**config.mk**
```make
export PLATFORM = asap7
export DESIGN_NAME = sync_fifo_param_flat
export DESIGN_NICKNAME = d
export VERILOG_FILES = /design/src/rtl/sync_fifo_param_if.sv /design/src/rtl/sync_fifo_param.sv /design/src/flat_wrapper.sv
export SDC_FILE = /design/constraint.sdc
export NUM_CORES = 1
export LEC_CHECK = 0
export BUFFER_PORTS_ARGS = -buffer_cell BUFx4_ASAP7_75t_R
export CAP_MARGIN = 25
export CORE_MARGIN = 1
export CORE_UTILIZATION = 47
export CORNER = TC
export DETAILED_ROUTE_END_ITERATION = 6
export GPL_ROUTABILITY_DRIVEN = 0
export PLACE_DENSITY = 0.69
export SLEW_MARGIN = 20
export SYNTH_ARGS = -nofsm -noshare
export SYNTH_HDL_FRONTEND = slang
export SYNTH_SLANG_ARGS = --single-unit
```
**constraint.sdc**
```tcl
# times in ps, capacitances in fF
create_clock -name clk -period 230 [get_ports clk]
set_input_delay 23 -clock clk [delete_from_list [all_inputs] [get_ports clk]]
set_output_delay 23 -clock clk [all_outputs]
set_load 2 [all_outputs]
```
**src/rtl/sync_fifo_param_if.sv**
```systemverilog
// ---------------------------------------------------------------------------
// sync_fifo_param_if
// Bundle of the FIFO's control, data and status signals.
//   master : producer/consumer side (drives clr, wr, rd, data_in; observes
//            data_out, rd_valid, the occupancy flags, count and error flags)
//   slave  : the FIFO itself
// Parameters must match the connected sync_fifo_param instance.
// ---------------------------------------------------------------------------
interface sync_fifo_param_if #(
  parameter int WIDTH = 8,
  parameter int DEPTH = 8
);
  localparam int AW = $clog2(DEPTH);

  logic             clr;
  logic             wr;
  logic             rd;
  logic [WIDTH-1:0] data_in;
  logic [WIDTH-1:0] data_out;
  logic             rd_valid;
  logic             empty;
  logic             full;
  logic             almost_empty;
  logic             almost_full;
  logic [AW:0]      count;
  logic             overflow;
  logic             underflow;

  modport master (
    output clr, wr, rd, data_in,
    input  data_out, rd_valid, empty, full, almost_empty, almost_full,
           count, overflow, underflow
  );

  modport slave (
    input  clr, wr, rd, data_in,
    output data_out, rd_valid, empty, full, almost_empty, almost_full,
           count, overflow, underflow
  );
endinterface

```
**src/rtl/sync_fifo_param.sv**
```systemverilog
// ---------------------------------------------------------------------------
// sync_fifo_param
// Single-clock FIFO with register-array storage, wrap-bit pointers, an
// occupancy counter, almost-full/almost-empty thresholds, sticky
// overflow/underflow flags and a synchronous flush.
//
// Ports:
//   clk     : clock, all state changes on the rising edge
//   reset_n : asynchronous active-low reset (memory contents not reset)
//   fifo    : sync_fifo_param_if.slave
//     clr          in  synchronous flush, wins over wr/rd
//     wr / rd      in  write / read requests
//     data_in      in  write data
//     data_out     out registered read data
//     rd_valid     out data_out was loaded by a read on the previous edge
//     empty/full   out count == 0 / count == DEPTH
//     almost_empty out count <= AEMPTY_TH
//     almost_full  out count >= AFULL_TH
//     count        out occupancy 0..DEPTH
//     overflow     out sticky: write requested while full
//     underflow    out sticky: read requested while empty
// ---------------------------------------------------------------------------
module sync_fifo_param #(
  parameter int WIDTH     = 8,
  parameter int DEPTH     = 8,
  parameter int AFULL_TH  = DEPTH - 1,
  parameter int AEMPTY_TH = 1
) (
  input  logic              clk,
  input  logic              reset_n,
  sync_fifo_param_if.slave  fifo
);

  localparam int AW = $clog2(DEPTH);
  localparam int PW = AW + 1;

  localparam logic [PW-1:0]    PTR_ONE   = PW'(1);
  localparam logic [PW-1:0]    PTR_ZERO  = PW'(0);
  localparam logic [PW-1:0]    CNT_FULL  = PW'(DEPTH);
  localparam logic [PW-1:0]    CNT_AFULL = PW'(AFULL_TH);
  localparam logic [PW-1:0]    CNT_AEMP  = PW'(AEMPTY_TH);
  localparam logic [WIDTH-1:0] DATA_ZERO = WIDTH'(0);

  // Storage; intentionally has no reset so it maps onto plain flops/RAM.
  logic [WIDTH-1:0] mem_q [DEPTH];

  logic [PW-1:0]    wr_ptr_q,    wr_ptr_d;
  logic [PW-1:0]    rd_ptr_q,    rd_ptr_d;
  logic [PW-1:0]    count_q,     count_d;
  logic [WIDTH-1:0] data_out_q,  data_out_d;
  logic             rd_valid_q,  rd_valid_d;
  logic             overflow_q,  overflow_d;
  logic             underflow_q, underflow_d;

  logic             empty_s;
  logic             full_s;
  logic             wr_acc_s;
  logic             rd_acc_s;
  logic             mem_we_s;

  // Status flags come from the registered count only, so nothing on the
  // request side can reach an output combinationally.
  assign empty_s  = (count_q == PTR_ZERO);
  assign full_s   = (count_q == CNT_FULL);

  // Acceptance is judged on the flags as they stand at this edge; a read
  // on full does not make room for a write in the same cycle.
  assign wr_acc_s = fifo.wr & ~full_s;
  assign rd_acc_s = fifo.rd & ~empty_s;
  assign mem_we_s = wr_acc_s & ~fifo.clr;

  // Next-state for pointers, count, read data and the sticky error flags.
  always_comb begin
    wr_ptr_d    = wr_ptr_q;
    rd_ptr_d    = rd_ptr_q;
    count_d     = count_q;
    data_out_d  = data_out_q;
    rd_valid_d  = 1'b0;
    overflow_d  = overflow_q;
    underflow_d = underflow_q;

    if (fifo.clr) begin
      // Flush discards concurrent requests and raises no error flags.
      wr_ptr_d    = PTR_ZERO;
      rd_ptr_d    = PTR_ZERO;
      count_d     = PTR_ZERO;
      data_out_d  = DATA_ZERO;
      rd_valid_d  = 1'b0;
      overflow_d  = 1'b0;
      underflow_d = 1'b0;
    end else begin
      if (wr_acc_s) begin
        wr_ptr_d = wr_ptr_q + PTR_ONE;
      end else begin
        wr_ptr_d = wr_ptr_q;
      end

      if (rd_acc_s) begin
        rd_ptr_d   = rd_ptr_q + PTR_ONE;
        data_out_d = mem_q[rd_ptr_q[AW-1:0]];
        rd_valid_d = 1'b1;
      end else begin
        rd_ptr_d   = rd_ptr_q;
        data_out_d = data_out_q;
        rd_valid_d = 1'b0;
      end

      case ({wr_acc_s, rd_acc_s})
        2'b10:   count_d = count_q + PTR_ONE;
        2'b01:   count_d = count_q - PTR_ONE;
        default: count_d = count_q;
      endcase

      overflow_d  = overflow_q  | (fifo.wr & full_s);
      underflow_d = underflow_q | (fifo.rd & empty_s);
    end
  end

  // Control and output registers with asynchronous reset.
  always_ff @(posedge clk or negedge reset_n) begin
    if (!reset_n) begin
      wr_ptr_q    <= PTR_ZERO;
      rd_ptr_q    <= PTR_ZERO;
      count_q     <= PTR_ZERO;
      data_out_q  <= DATA_ZERO;
      rd_valid_q  <= 1'b0;
      overflow_q  <= 1'b0;
      underflow_q <= 1'b0;
    end else begin
      wr_ptr_q    <= wr_ptr_d;
      rd_ptr_q    <= rd_ptr_d;
      count_q     <= count_d;
      data_out_q  <= data_out_d;
      rd_valid_q  <= rd_valid_d;
      overflow_q  <= overflow_d;
      underflow_q <= underflow_d;
    end
  end

  // Storage write port.
  always_ff @(posedge clk) begin
    if (mem_we_s) begin
      mem_q[wr_ptr_q[AW-1:0]] <= fifo.data_in;
    end
  end

  assign fifo.data_out     = data_out_q;
  assign fifo.rd_valid     = rd_valid_q;
  assign fifo.count        = count_q;
  assign fifo.empty        = empty_s;
  assign fifo.full         = full_s;
  assign fifo.almost_empty = (count_q <= CNT_AEMP);
  assign fifo.almost_full  = (count_q >= CNT_AFULL);
  assign fifo.overflow     = overflow_q;
  assign fifo.underflow    = underflow_q;

endmodule
```
**src/flat_wrapper.sv**
```systemverilog
// flat-port wrapper written by rule: the top's interface ports become plain ports
module sync_fifo_param_flat 
#(
  parameter int WIDTH     = 8,
  parameter int DEPTH     = 8,
  parameter int AFULL_TH  = DEPTH - 1,
  parameter int AEMPTY_TH = 1
)
  (clk, reset_n, fifo_clr, fifo_wr, fifo_rd, fifo_data_in, fifo_data_out, fifo_rd_valid, fifo_empty, fifo_full, fifo_almost_empty, fifo_almost_full, fifo_count, fifo_overflow, fifo_underflow);
  sync_fifo_param_if #(.WIDTH(WIDTH), .DEPTH(DEPTH)) fifo_i ();
  input  logic clk;
  input  logic reset_n;
  input wire logic [$bits(fifo_i.clr)-1:0] fifo_clr;
  input wire logic [$bits(fifo_i.wr)-1:0] fifo_wr;
  input wire logic [$bits(fifo_i.rd)-1:0] fifo_rd;
  input wire logic [$bits(fifo_i.data_in)-1:0] fifo_data_in;
  output wire logic [$bits(fifo_i.data_out)-1:0] fifo_data_out;
  output wire logic [$bits(fifo_i.rd_valid)-1:0] fifo_rd_valid;
  output wire logic [$bits(fifo_i.empty)-1:0] fifo_empty;
  output wire logic [$bits(fifo_i.full)-1:0] fifo_full;
  output wire logic [$bits(fifo_i.almost_empty)-1:0] fifo_almost_empty;
  output wire logic [$bits(fifo_i.almost_full)-1:0] fifo_almost_full;
  output wire logic [$bits(fifo_i.count)-1:0] fifo_count;
  output wire logic [$bits(fifo_i.overflow)-1:0] fifo_overflow;
  output wire logic [$bits(fifo_i.underflow)-1:0] fifo_underflow;
  assign fifo_i.clr = fifo_clr;
  assign fifo_i.wr = fifo_wr;
  assign fifo_i.rd = fifo_rd;
  assign fifo_i.data_in = fifo_data_in;
  assign fifo_data_out = fifo_i.data_out;
  assign fifo_rd_valid = fifo_i.rd_valid;
  assign fifo_empty = fifo_i.empty;
  assign fifo_full = fifo_i.full;
  assign fifo_almost_empty = fifo_i.almost_empty;
  assign fifo_almost_full = fifo_i.almost_full;
  assign fifo_count = fifo_i.count;
  assign fifo_overflow = fifo_i.overflow;
  assign fifo_underflow = fifo_i.underflow;
  sync_fifo_param #(.WIDTH(WIDTH), .DEPTH(DEPTH), .AFULL_TH(AFULL_TH), .AEMPTY_TH(AEMPTY_TH)) u_core (.clk(clk), .reset_n(reset_n), .fifo(fifo_i));
endmodule
```
* Yosys cells after proc, flatten, opt, wreduce, memory -nomap -nowiden
Memory sizes are Yosys's and may differ from the RTL's.
Index checks and enable logic that the tools add are counted.
** Word-level totals
- Register bits :: 23
- Bits in writable memories :: 64
- Output and inout port bits :: 19
- Memories :: 1
** Operators by class
- $add $sub $neg :: 4
- Magnitude comparators :: 2
- Equality and inequality tests :: 3
- Multiplexer cells :: 14
- Bitwise operators :: 10
- Reductions and logical operators :: 4
** Memories
- u_core.mem_q :: words 8, bits a word 8, read ports 1, clocked after memory_dff 0, write ports 1, RTL line sync_fifo_param.sv:45 : logic [WIDTH-1:0] mem_q [DEPTH];
** Operator list (number)
- $mux W4 :: 5
- $mux W8 :: 2
- $add A4 B1 Y4 const B :: 3
- $pmux W4 S2 :: 1
- $mux W1 :: 6
- $and A1 B1 Y1 :: 5
- $eq A4 B4 Y1 const B :: 1
- $ge A4 B3 Y1 const B :: 1
- $le A4 B1 Y1 const B :: 1
- $logic_not A4 Y1 :: 1
- $reduce_bool A2 Y1 :: 2
- $sub A4 B1 Y4 const B :: 1
- $not A1 Y1 :: 3
- $reduce_bool A3 Y1 :: 1
- $eq A2 B1 Y1 const B :: 1
- $eq A2 B2 Y1 const B :: 1
- $or A1 B1 Y1 :: 2

* Depth between registers and ports, before layout
Gate-level depths: netlist (run 1).
- Depth after elaboration :: 6
- Gate-level depth with buffers :: 7

* Worst setup path after synthesis (run 1)
Ideal clock, no wire load.
- Path type :: register to register
- From :: register u_core.count_q[2] (netlist: u_core.fifo.count[2])
- To :: memory u_core.mem_q[3][3]
- Setup time :: 18.9 ps
- Arrival time :: 227.0 ps
- Setup slack :: -15.8 ps
- Stages on the path, launching flop included :: 8
- Buffers on the path :: 3
- Period minus slack after synthesis :: 245.8 ps
- Path through :: DFFASRHQNx1 > BUFx6f > NAND3x2 > OA211x2 > BUFx6f > BUFx3 > AND3x1 > AO21x2
** Between the ends
- Longest elaborated chain between the ends :: 6
** RTL lines
- start, declared :: RTL line sync_fifo_param.sv:49 : logic [PW-1:0] count_q, count_d;
- start signal, assigned :: RTL line sync_fifo_param.sv:132 : count_q <= count_d;
- $eq A4 B4 Y1 :: RTL line sync_fifo_param.sv:64 : assign full_s = (count_q == CNT_FULL);
- $not A1 Y1 :: RTL line sync_fifo_param.sv:68 : assign wr_acc_s = fifo.wr & ~full_s;
- $and A1 B1 Y1 :: RTL line sync_fifo_param.sv:68
- $and A1 B1 Y1 :: RTL line sync_fifo_param.sv:70 : assign mem_we_s = wr_acc_s & ~fifo.clr;
- $mux W1 :: RTL line sync_fifo_param.sv:142 : if (mem_we_s) begin
- $mux W1 (implied by the code) :: RTL line sync_fifo_param.sv:143 : mem_q[wr_ptr_q[AW-1:0]] <= fifo.data_in;
- end, declared :: RTL line sync_fifo_param.sv:45
No other way between the ends.

* Final worst setup path (run 1)
- From :: register u_core.count_q[0] (netlist: u_core.fifo.count[0])
- To :: register u_core.wr_ptr_q[1]
** Between the ends
- Longest elaborated chain between the ends :: 4
** RTL lines
- $eq A4 B4 Y1 :: RTL line sync_fifo_param.sv:64
- $not A1 Y1 :: RTL line sync_fifo_param.sv:68
- $and A1 B1 Y1 :: RTL line sync_fifo_param.sv:68
- $reduce_bool A2 Y1 (no source line)
- end signal, assigned :: RTL line sync_fifo_param.sv:130 : wr_ptr_q <= wr_ptr_d;
- end, declared :: RTL line sync_fifo_param.sv:47 : logic [PW-1:0] wr_ptr_q, wr_ptr_d;
No other way between the ends.
A chain may end at the register's enable or synchronous reset.

==> results of run 1 <==
[through the flow]
stage | util | instances | worst slack (ps) | instance area, um2 | power, mW
floorplan | - | 509 | -10.3 | 62.6 | 0.820
global placement | 0.524 | 616 | -22.0 | 67.7 | 0.887
detailed placement | 0.524 | 616 | -23.5 | 67.7 | 0.890
CTS | 0.574 | 656 | -31.9 | 74.2 | 1.26
global route | 0.580 | 661 | -41.4 | 75.0 | 1.30
finish | 0.580 | 661 | -33.4 | 75.0 | 1.27
[what timing repair did]
action	4_1_cts	5_1_grt
setup endpoints to repair	85	89
hold buffers	5	0
cloned	7	2
pin swaps	50	17
resized for setup	55	10
setup buffers	12	3
hold endpoints to repair	24	0
[power by group]
| group | switching (mW) | internal, mW | leakage (nW) |
|---|---|---|---|
| clock network | 0.158 | 0.192 | 3.25 |
| registers | 0.0345 | 0.499 | 17.4 |
| logic | 0.172 | 0.215 | 52.2 |
[cell families after synthesis]
kind of cell,count (synthesis),share of synthesized area
other cells,1,0.000713
simple gates,147,0.215
xor+xnor,3,0.00785
buf+inv,120,0.111
flops,85,0.434
compound gates,133,0.231
[routing by layer]
layer | up-vias | part of all wire | routed length, um | global-route usage
M3 | 300 | 0.47 | 622 | 0.176
M4 | 24 | 0.10 | 134 | 0.0189
M2 | 2469 | 0.41 | 548 | 0.227
M7 | - | 0 | 0 | 0
M5 | 0 | 0.019 | 25 | 0.0244
M1 | 1773 | - | - | -
M6 | 0 | 0 | 0 | 0
[critical path, cell delays in order, from the launching register on]
cell         delay [ps]
DFFASRHQNx1          67
BUFx3                26
NAND3x2              12
OA211x2              46
BUFx6f               28
BUFx12f              19
XNOR2x2              28
AND2x2               19
[final cells by class]
| cell class | instances | area, um2 | area share |
|---|---|---|---|
| clock inverters | 2 | 0.190 | 0.00253 |
| well taps | 84 | 2.45 | 0.0327 |
| repair buffers | 84 | 10.3 | 0.137 |
| inverters | 88 | 3.95 | 0.0527 |
| multi-input cells | 283 | 28.4 | 0.379 |
| flip-flops and latches | 85 | 26.6 | 0.355 |
| tie cells | 21 | 0.919 | 0.0122 |
| clock buffers | 14 | 2.19 | 0.0292 |
[sequential cells by signal, indices dropped and copies added (netlist names)]
register	cells
u_core.mem_q	64
u_core.fifo.data_out	8
u_core.fifo.count	4
u_core.rd_ptr_q	3
u_core.wr_ptr_q	3
u_core.fifo.overflow	1
u_core.fifo.rd_valid	1
u_core.fifo.underflow	1
[final timing paths]
kind	start	depth (start not counted)	slack [ps]	to
max in group asynchronous	reset_n	3	201	u_core.wr_ptr_q[1]$_DFFE_PN0P_
max reg2reg	u_core.fifo.count[0]$_DFFE_PN0P_	7	-33	u_core.wr_ptr_q[1]$_DFFE_PN0P_
min reg2reg	u_core.mem_q[5][5]$_DFFE_PP_	2	65	u_core.mem_q[5][5]$_DFFE_PP_
min in group asynchronous	reset_n	3	2	u_core.fifo.data_out[2]$_DFFE_PN0P_
min	fifo_data_in[2]	3	1	u_core.mem_q[7][2]$_DFFE_PP_
max	u_core.fifo.count[0]$_DFFE_PN0P_	7	-33	u_core.wr_ptr_q[1]$_DFFE_PN0P_
[placed cells by master, fill, tap and decap left out, types with 5 or more instances in the layout]
cell type,instances
OR3x1,13
OA211x2,22
AND3x1,69
BUFx6f,32
AOI221x1,8
AND2x2,24
DFFASRHQNx1,21
NOR2x1,6
NAND2x2,8
AO21x2,33
INVx1,85
TIEHIx1,21
AO32x1,8
DFFHQNx1,64
BUFx2,6
AO21x1,53
BUFx3,16
BUFx4,33
OA21x2,5
NAND2x1,18
==> impl_metrics.py, run 1 <==
metrics = {
    "die": {
        "die_w_um": 13.4,
        "coreArea_um2": 129,
        "start_util": 0.474,
        "die-area_um2": 180,
        "dieHeight_um": 13.4,
        "ioPinCount": 32,
        "placementRows": 42,
    },
    "global_route": {
        "grt_pass1_vias": 4128,
        "grt.overflow.total": 0,
        "grt_max_degree": 22,
        "track_usage": 0.0912,
        "grt_pass1_wl_mm": 2.08,
    },
    "critical_path": {
        "cp_max_fo": 5,
        "crit_required_ps": 278,
        "cp-start-kind": "flip-flop",
        "timing.critical_path.to_type": "flip-flop",
        "crit_arrival_ps": 312,
        "crit_type": "reg -> reg",
    },
    "logic_synthesis": {
        "ys_seq_area_frac": 0.434,
        "yosysTopAreaCellShare": 0.304,
        "ys_types": 29,
        "netlist_area_um2": 61.3,
        "synth.most_common_cell": "INVx1",
        "synthTopCellsByCount": "INVx1 (88), AND3x1 (69), DFFHQNx1 (64)",
        "yosysTopAreaCell": "DFFHQNx1",
        "syn_area_per_cell_um2": 0.125,
        "async_reset_ff_frac": 0.247,
        "synth_seq_cells": 85,
        "netlist_instances": 489,
        "yosys_warnings": 1,
        "synth_top_cells_by_area": "DFFHQNx1 (30%), DFFASRHQNx1 (13%), AND3x1 (9.8%), AO21x1 (7.6%), INVx1 (6.3%)",
        "synth_ff_type": "DFFHQNx1",
    },
    "power": {
        "power_density_mw_per_mm2": 17000,
        "irDropWorstVdd_mv": 6.27,
        "p_leak_nw": 72.9,
    },
    "sta": {
        "slew_viol_final": 0,
        "worst_slack_ps": -33.4,
        "rsz0062_at_grt": "yes",
        "fin_crit_sh": 1.15,
        "max_freq_ghz": 3.80,
        "hold_violations": 0,
        "period_minus_slack_ps": 263,
        "finalSetupViolCount": 87,
        "tightest_slew_ps": 88.8,
        "finClkSkew_ps": 5.44,
        "holdWs_ps": 1.45,
        "fin_tns_setup_ps": -1817,
        "slew-limit-headroom": 0.722,
    },
    "run_status": {
        "status": "complete, but fails checks",
        "failed_checks": "setup timing",
    },
    "clock_tree": {
        "cts_made_buffers": 9,
        "cts_max_path_buffers": 2,
        "cts.sinks": 85,
        "htree_levels": 3,
        "cts_tree": "built",
        "cts.clk_slew.worst_paths_ps": 29,
        "clockRootBuffer": "BUFx4",
        "insertion_delay_ps": 67,
    },
    "drt": {
        "ant_nets": 0,
        "first_iter_violations": 108,
        "wl_mm": 1.33,
        "drt-pass1-iter-count": 4,
        "avgViaCountPerCell": 6.91,
        "vias": 4566,
        "wl_per_cell_um": 2.01,
        "drc": 0,
    },
    "final_layout": {
        "drive_gt1_frac": 0.354,
        "nFillCells": 661,
        "nNetsFinal": 585,
        "area_growth_pct": 22.3,
        "num_antenna_cells": 0,
    },
    "placed_design": {
        "io_buffer_count": 31,
        "dp_hpwl_um": 884,
    },
    "min_path": {
        "hp-class": "in -> reg",
    },
    "run": {
        "cap_violations": 0,
    },
}
Note: power is estimated with default switching activity, not from simulation.
==> inputs of run 2 (changes only) <==
--- a/config.mk
+++ b/config.mk
@@ -7,12 +7,15 @@
 export LEC_CHECK = 0
 export BUFFER_PORTS_ARGS = -buffer_cell BUFx4_ASAP7_75t_R
 export CAP_MARGIN = 25
+export CELL_PAD_IN_SITES_DETAIL_PLACEMENT = 1
+export CELL_PAD_IN_SITES_GLOBAL_PLACEMENT = 1
+export CORE_ASPECT_RATIO = 1.5
 export CORE_MARGIN = 1
 export CORE_UTILIZATION = 47
 export CORNER = TC
 export DETAILED_ROUTE_END_ITERATION = 6
 export GPL_ROUTABILITY_DRIVEN = 0
-export PLACE_DENSITY = 0.69
+export PLACE_DENSITY_LB_ADDON = 0.1
 export SLEW_MARGIN = 20
 export SYNTH_ARGS = -nofsm -noshare
 export SYNTH_HDL_FRONTEND = slang
==> constraint.sdc (replaced) <==
# times in ps, capacitances in fF
create_clock -name clk -period 258 [get_ports clk]
set_input_delay 25.8 -clock clk [delete_from_list [all_inputs] [get_ports clk]]
set_output_delay 25.8 -clock clk [all_outputs]
set_load 2 [all_outputs]
==> impl_metrics.py, run 2 (same netlist as run 1, synthesis figures left out) <==
metrics = {
    "run_status": {
        "status": "complete, but fails checks",
        "failed_checks": "setup timing",
    },
    "power": {
        "p_int_mw": 0.753,
        "sw_frac_of_total": 0.299,
        "irDropWorstVdd_mv": 3.57,
        "clkPwrFrac": 0.248,
        "fin_total_pwr_mw": 1.08,
        "switchingPower_mw": 0.322,
        "pwr-share-seq": 0.440,
        "power_density_mw_per_mm2": 14400,
        "p_leak_nw": 70.3,
        "combPwrFrac": 0.312,
    },
    "sta": {
        "fin_tns_setup_ps": -60.5,
        "period_minus_slack_ps": 264,
        "worst_slack_ps": -6.01,
        "hold_violations": 0,
        "max_freq_ghz": 3.79,
        "slew-limit-headroom": 0.700,
        "rsz0062_at_grt": "yes",
        "fin_crit_sh": 1.02,
        "finClkSkew_ps": 4.17,
        "slew_viol_final": 0,
        "finalSetupViolCount": 21,
        "tightest_slew_ps": 96.1,
    },
    "critical_path": {
        "crit_type": "reg -> reg",
        "cpPeakStageDelay_ps": 69,
        "crit_arrival_ps": 317,
        "crit_required_ps": 311,
        "crit_chain": "BUFx3 > NAND3x2 > OA211x2 > BUFx6f > BUFx12f > AND3x1 > AO21x2",
        "cp_max_fo": 10,
        "cpMaxStageDelayCell": "DFFASRHQNx1",
        "timing.critical_path.to_type": "flip-flop",
        "cp-start-kind": "flip-flop",
    },
    "die": {
        "ioPinCount": 32,
        "coreArea_um2": 128,
        "start_util": 0.479,
        "placementRows": 51,
        "die-area_um2": 181,
        "dieHeight_um": 16.0,
        "die_w_um": 11.3,
    },
    "final_layout": {
        "nFillCells": 969,
        "num_antenna_cells": 0,
        "area_growth_pct": 21.4,
        "most-common-layout-cells": "INVx1 (88), AND3x1 (68), DFFHQNx1 (64)",
        "nNetsFinal": 586,
        "largest_reg_flops": 64,
        "regArea_um2": 26.6,
        "multi_input_area_um2": 28.4,
        "drive_gt1_frac": 0.351,
        "final_common_cell": "INVx1",
    },
    "clock_tree": {
        "cts_max_path_buffers": 2,
        "htree_levels": 3,
        "insertion_delay_ps": 65,
        "cts.clk_slew.worst_paths_ps": 30,
        "clockRootBuffer": "BUFx4",
        "cts_tree": "built",
        "cts.sinks": 85,
        "cts_made_buffers": 9,
    },
    "drt": {
        "vias": 4513,
        "first_iter_violations": 118,
        "avgViaCountPerCell": 6.64,
        "ant_nets": 0,
        "drc": 0,
        "wl_per_cell_um": 2.04,
        "wl_mm": 1.38,
        "drt-pass1-iter-count": 3,
    },
    "global_route": {
        "grt.overflow.total": 0,
        "grt_pass1_wl_mm": 2.18,
        "grt_max_degree": 23,
        "grt_pass1_vias": 4390,
        "track_usage": 0.0947,
    },
    "placed_design": {
        "dp_hpwl_um": 994,
        "io_buffer_count": 31,
    },
    "min_path": {
        "hp-class": "in -> reg",
    },
    "run": {
        "cap_violations": 0,
    },
}
==> run 2: changes by cell type in the layout (fill, tap and decap cells not counted), sizes merged <==
cell  delta
INV      +2
BUF      -1
==> run 2: power groups by stage <==
stage               logic, mW  registers [mW]  clock network [mW]
floorplan               0.243           0.485                   0
detailed placement      0.300           0.490                   0
CTS                     0.318           0.474               0.268
global placement        0.298           0.490                   0
global route            0.351           0.477               0.278
finish                  0.335           0.474               0.266
==> run 2: final timing paths <==
check	startpoint	to	slack, ps	depth (start not counted)
max in group asynchronous	reset_n	u_core.fifo.data_out[1]$_DFFE_PN0P_	223	3
min	fifo_data_in[0]	u_core.mem_q[5][0]$_DFFE_PP_	4	3
min reg2reg	u_core.mem_q[7][0]$_DFFE_PP_	u_core.mem_q[7][0]$_DFFE_PP_	64	2
min in group asynchronous	reset_n	u_core.wr_ptr_q[0]$_DFFE_PN0P_	4	3
max reg2reg	u_core.fifo.count[0]$_DFFE_PN0P_	u_core.mem_q[0][2]$_DFFE_PP_	-6	7
max	u_core.fifo.count[0]$_DFFE_PN0P_	u_core.mem_q[0][2]$_DFFE_PP_	-6	7
==> run 2: critical path, delay by kind of cell, from the launching register on <==
| family | cells | cell delay, ps |
|---|---|---|
| buf+inv | 3 | 75 |
| compound gates | 2 | 60 |
| flops | 1 | 69 |
| simple gates | 2 | 43 |
==> run 2: timing repair <==
| action | in CTS | in global routing |
|---|---|---|
| setup buffers | 13 | 7 |
| endpoints found under the hold margin | 24 | 1 |
| setup endpoints to repair | 44 | 67 |
| pin swaps | 0 | 27 |
| resized for setup | 5 | 29 |
| hold buffers | 5 | 1 |
==> run 2: stage by stage <==
stage / instances / utilization / hold slack, ps / area, um2 / setup slack (ps)
detailed placement: 638 / 0.534 / 36.3 / 68.4 / -17.1
floorplan: 509 / - / 4.64 / 62.2 / 12.2
CTS: 672 / 0.564 / 3.76 / 72.2 / -11.9
global placement: 638 / 0.534 / 36.2 / 68.4 / -16.8
global route: 680 / 0.582 / 0.126 / 74.4 / -11.2
finish: 680 / 0.582 / 4.24 / 74.4 / -6.01
==> run 2: layer usage <==
metal / GRT usage / wire (um)
M5: 0.0196 / 21
M6: 0 / 0
M4: 0.0223 / 65
M7: 0 / 0
M2: 0.202 / 516
M3: 0.212 / 780
==> run 2: layout make-up <==
cell class / instances / share of cell area
clock buffer: 12 / 0.0215
sequential: 85 / 0.358
tie: 21 / 0.0123
clock inverter: 4 / 0.00450
inverter: 88 / 0.0517
multi-input combinational: 283 / 0.382
tap: 102 / 0.0400
timing repair buffer: 85 / 0.131
==> inputs of run 3 (changes only) <==
--- a/config.mk
+++ b/config.mk
@@ -5,7 +5,7 @@
 export SDC_FILE = /design/constraint.sdc
 export NUM_CORES = 1
 export LEC_CHECK = 0
-export BUFFER_PORTS_ARGS = -buffer_cell BUFx4_ASAP7_75t_R
+export BUFFER_PORTS_ARGS = -buffer_cell BUFx2_ASAP7_75t_R
 export CAP_MARGIN = 25
 export CELL_PAD_IN_SITES_DETAIL_PLACEMENT = 1
 export CELL_PAD_IN_SITES_GLOBAL_PLACEMENT = 1
==> impl_metrics.py, run 3 (same netlist as run 1, synthesis figures left out) <==
metrics = {
    "run_status": {
        "status": "complete, but fails checks",
        "failed_checks": "setup timing",
    },
    "critical_path": {
        "crit_chain": "BUFx3 > BUFx6f > OR3x1 > NAND2x1 > BUFx3",
        "cpPeakStageDelay_ps": 76,
        "crit_arrival_ps": 247,
        "cp-start-kind": "flip-flop",
        "timing.critical_path.to_type": "primary output",
        "cpMaxStageDelayCell": "DFFASRHQNx1",
        "cp_max_fo": 3,
        "crit_required_ps": 232,
        "crit_type": "reg -> out",
        "crit_top_cell": "BUFx3",
    },
    "sta": {
        "hold_violations": 0,
        "slew-limit-headroom": 0.706,
        "slew_viol_final": 0,
        "rsz0062_at_grt": "yes",
        "finClkSkew_ps": 4.14,
        "fin_crit_sh": 1.06,
        "finalSetupViolCount": 52,
        "fin_tns_setup_ps": -213,
        "period_minus_slack_ps": 273,
        "holdWs_ps": 3.02,
        "worst_slack_ps": -14.7,
        "max_freq_ghz": 3.67,
        "tightest_slew_ps": 94.2,
    },
    "final_layout": {
        "nNetsFinal": 588,
        "drive_gt1_frac": 0.353,
        "largest_reg_flops": 64,
        "nFillCells": 948,
        "area_growth_pct": 20.0,
        "final_common_cell": "INVx1",
        "num_antenna_cells": 0,
        "regArea_um2": 26.6,
        "most-common-layout-cells": "INVx1 (87), AND3x1 (69), DFFHQNx1 (64)",
        "multi_input_area_um2": 28.4,
    },
    "die": {
        "placementRows": 51,
        "die-area_um2": 181,
        "die_w_um": 11.3,
        "coreArea_um2": 128,
        "dieHeight_um": 16.0,
        "ioPinCount": 32,
        "start_util": 0.479,
    },
    "drt": {
        "vias": 4572,
        "ant_nets": 0,
        "avgViaCountPerCell": 6.70,
        "drc": 0,
        "first_iter_violations": 122,
        "drt-pass1-iter-count": 3,
        "wl_per_cell_um": 2.13,
        "wl_mm": 1.45,
    },
    "clock_tree": {
        "cts_made_buffers": 9,
        "cts_tree": "built",
        "htree_levels": 3,
        "clockRootBuffer": "BUFx4",
        "cts_max_path_buffers": 2,
        "cts.clk_slew.worst_paths_ps": 29,
        "cts.sinks": 85,
        "insertion_delay_ps": 65,
    },
    "placed_design": {
        "io_buffer_count": 31,
        "pre_cts_slack_ps": -1.24,
        "dp_hpwl_mm": 1.02,
    },
    "global_route": {
        "track_usage": 0.0959,
        "grt_pass1_wl_mm": 2.21,
        "grtUsagem4": 0.0204,
        "grt_max_degree": 24,
        "busiest_layer": "M2",
        "use_m2": 0.215,
        "use_m3": 0.209,
        "grt_pass1_vias": 4404,
        "grt.overflow.total": 0,
    },
    "power": {
        "irDropWorstVdd_mv": 3.58,
        "p_leak_nw": 67.9,
        "power_density_mw_per_mm2": 14300,
    },
    "run": {
        "cap_violations": 0,
    },
    "min_path": {
        "hp-class": "in -> reg",
    },
}
run 3: per-layer routing:
metal	wire, um	part of all wire
M7	0	0
M5	19	0.013
M2	553	0.38
M4	100	0.069
M3	781	0.54
M6	0	0
run 3: worst paths after layout:
| kind | from | to | slack, ps | cells past startpoint |
|---|---|---|---|---|
| max | u_core.fifo.count[1]$_DFFE_PN0P_ | fifo_almost_full | -15 | 5 |
| min | fifo_data_in[2] | u_core.mem_q[1][2]$_DFFE_PP_ | 3 | 3 |
| max reg2reg | u_core.fifo.count[0]$_DFFE_PN0P_ | u_core.mem_q[1][7]$_DFFE_PP_ | -8 | 7 |
| min reg2reg | u_core.mem_q[7][5]$_DFFE_PP_ | u_core.mem_q[7][5]$_DFFE_PP_ | 65 | 2 |
| max in group asynchronous | reset_n | u_core.fifo.underflow$_DFF_PN0_ | 213 | 4 |
| min in group asynchronous | reset_n | u_core.wr_ptr_q[0]$_DFFE_PN0P_ | 17 | 4 |
run 3: stage by stage:
| step | instances | total power [mW] | area (um2) | utilization |
|---|---|---|---|---|
| after floorplan | 509 | 0.729 | 62.2 | - |
| after global placement | 641 | 0.786 | 67.9 | 0.531 |
| after detailed placement | 641 | 0.790 | 67.9 | 0.531 |
| after CTS | 669 | 1.03 | 71.3 | 0.557 |
| after global routing | 682 | 1.08 | 73.6 | 0.575 |
| final | 682 | 1.05 | 73.6 | 0.575 |
run 3: final cells by class:
type                            count  share of cell area
Inverter                           88              0.0525
Clock buffer                       12              0.0178
Tap cell                          102              0.0404
Timing Repair Buffer               87               0.124
Multi-Input combinational cell    283               0.386
Tie cell                           21              0.0125
Sequential cell                    85               0.362
Clock inverter                      4             0.00496
run 3: critical path: cells and delay by family, from the launching register on:
family	cells	cell delay (ps)
flip-flops	1	76
buffers and inverters	3	67
AND/OR/NAND/NOR	2	40
run 3: timing repair:
item	CTS	global route
resized for setup	14	29
hold buffers	5	0
hold endpoints to repair	23	0
endpoints found under the setup margin	14	76
setup buffers	7	10
pin swaps	6	23
cloned	0	3
run 3: where the power goes:
part           leakage (nW)  internal, mW  total, mW  switching, mW
sequential             17.4         0.445      0.474         0.0296
clock                  2.02        0.0981      0.242          0.144
combinational          48.5         0.179      0.333          0.154
total                  67.9         0.722       1.05          0.328
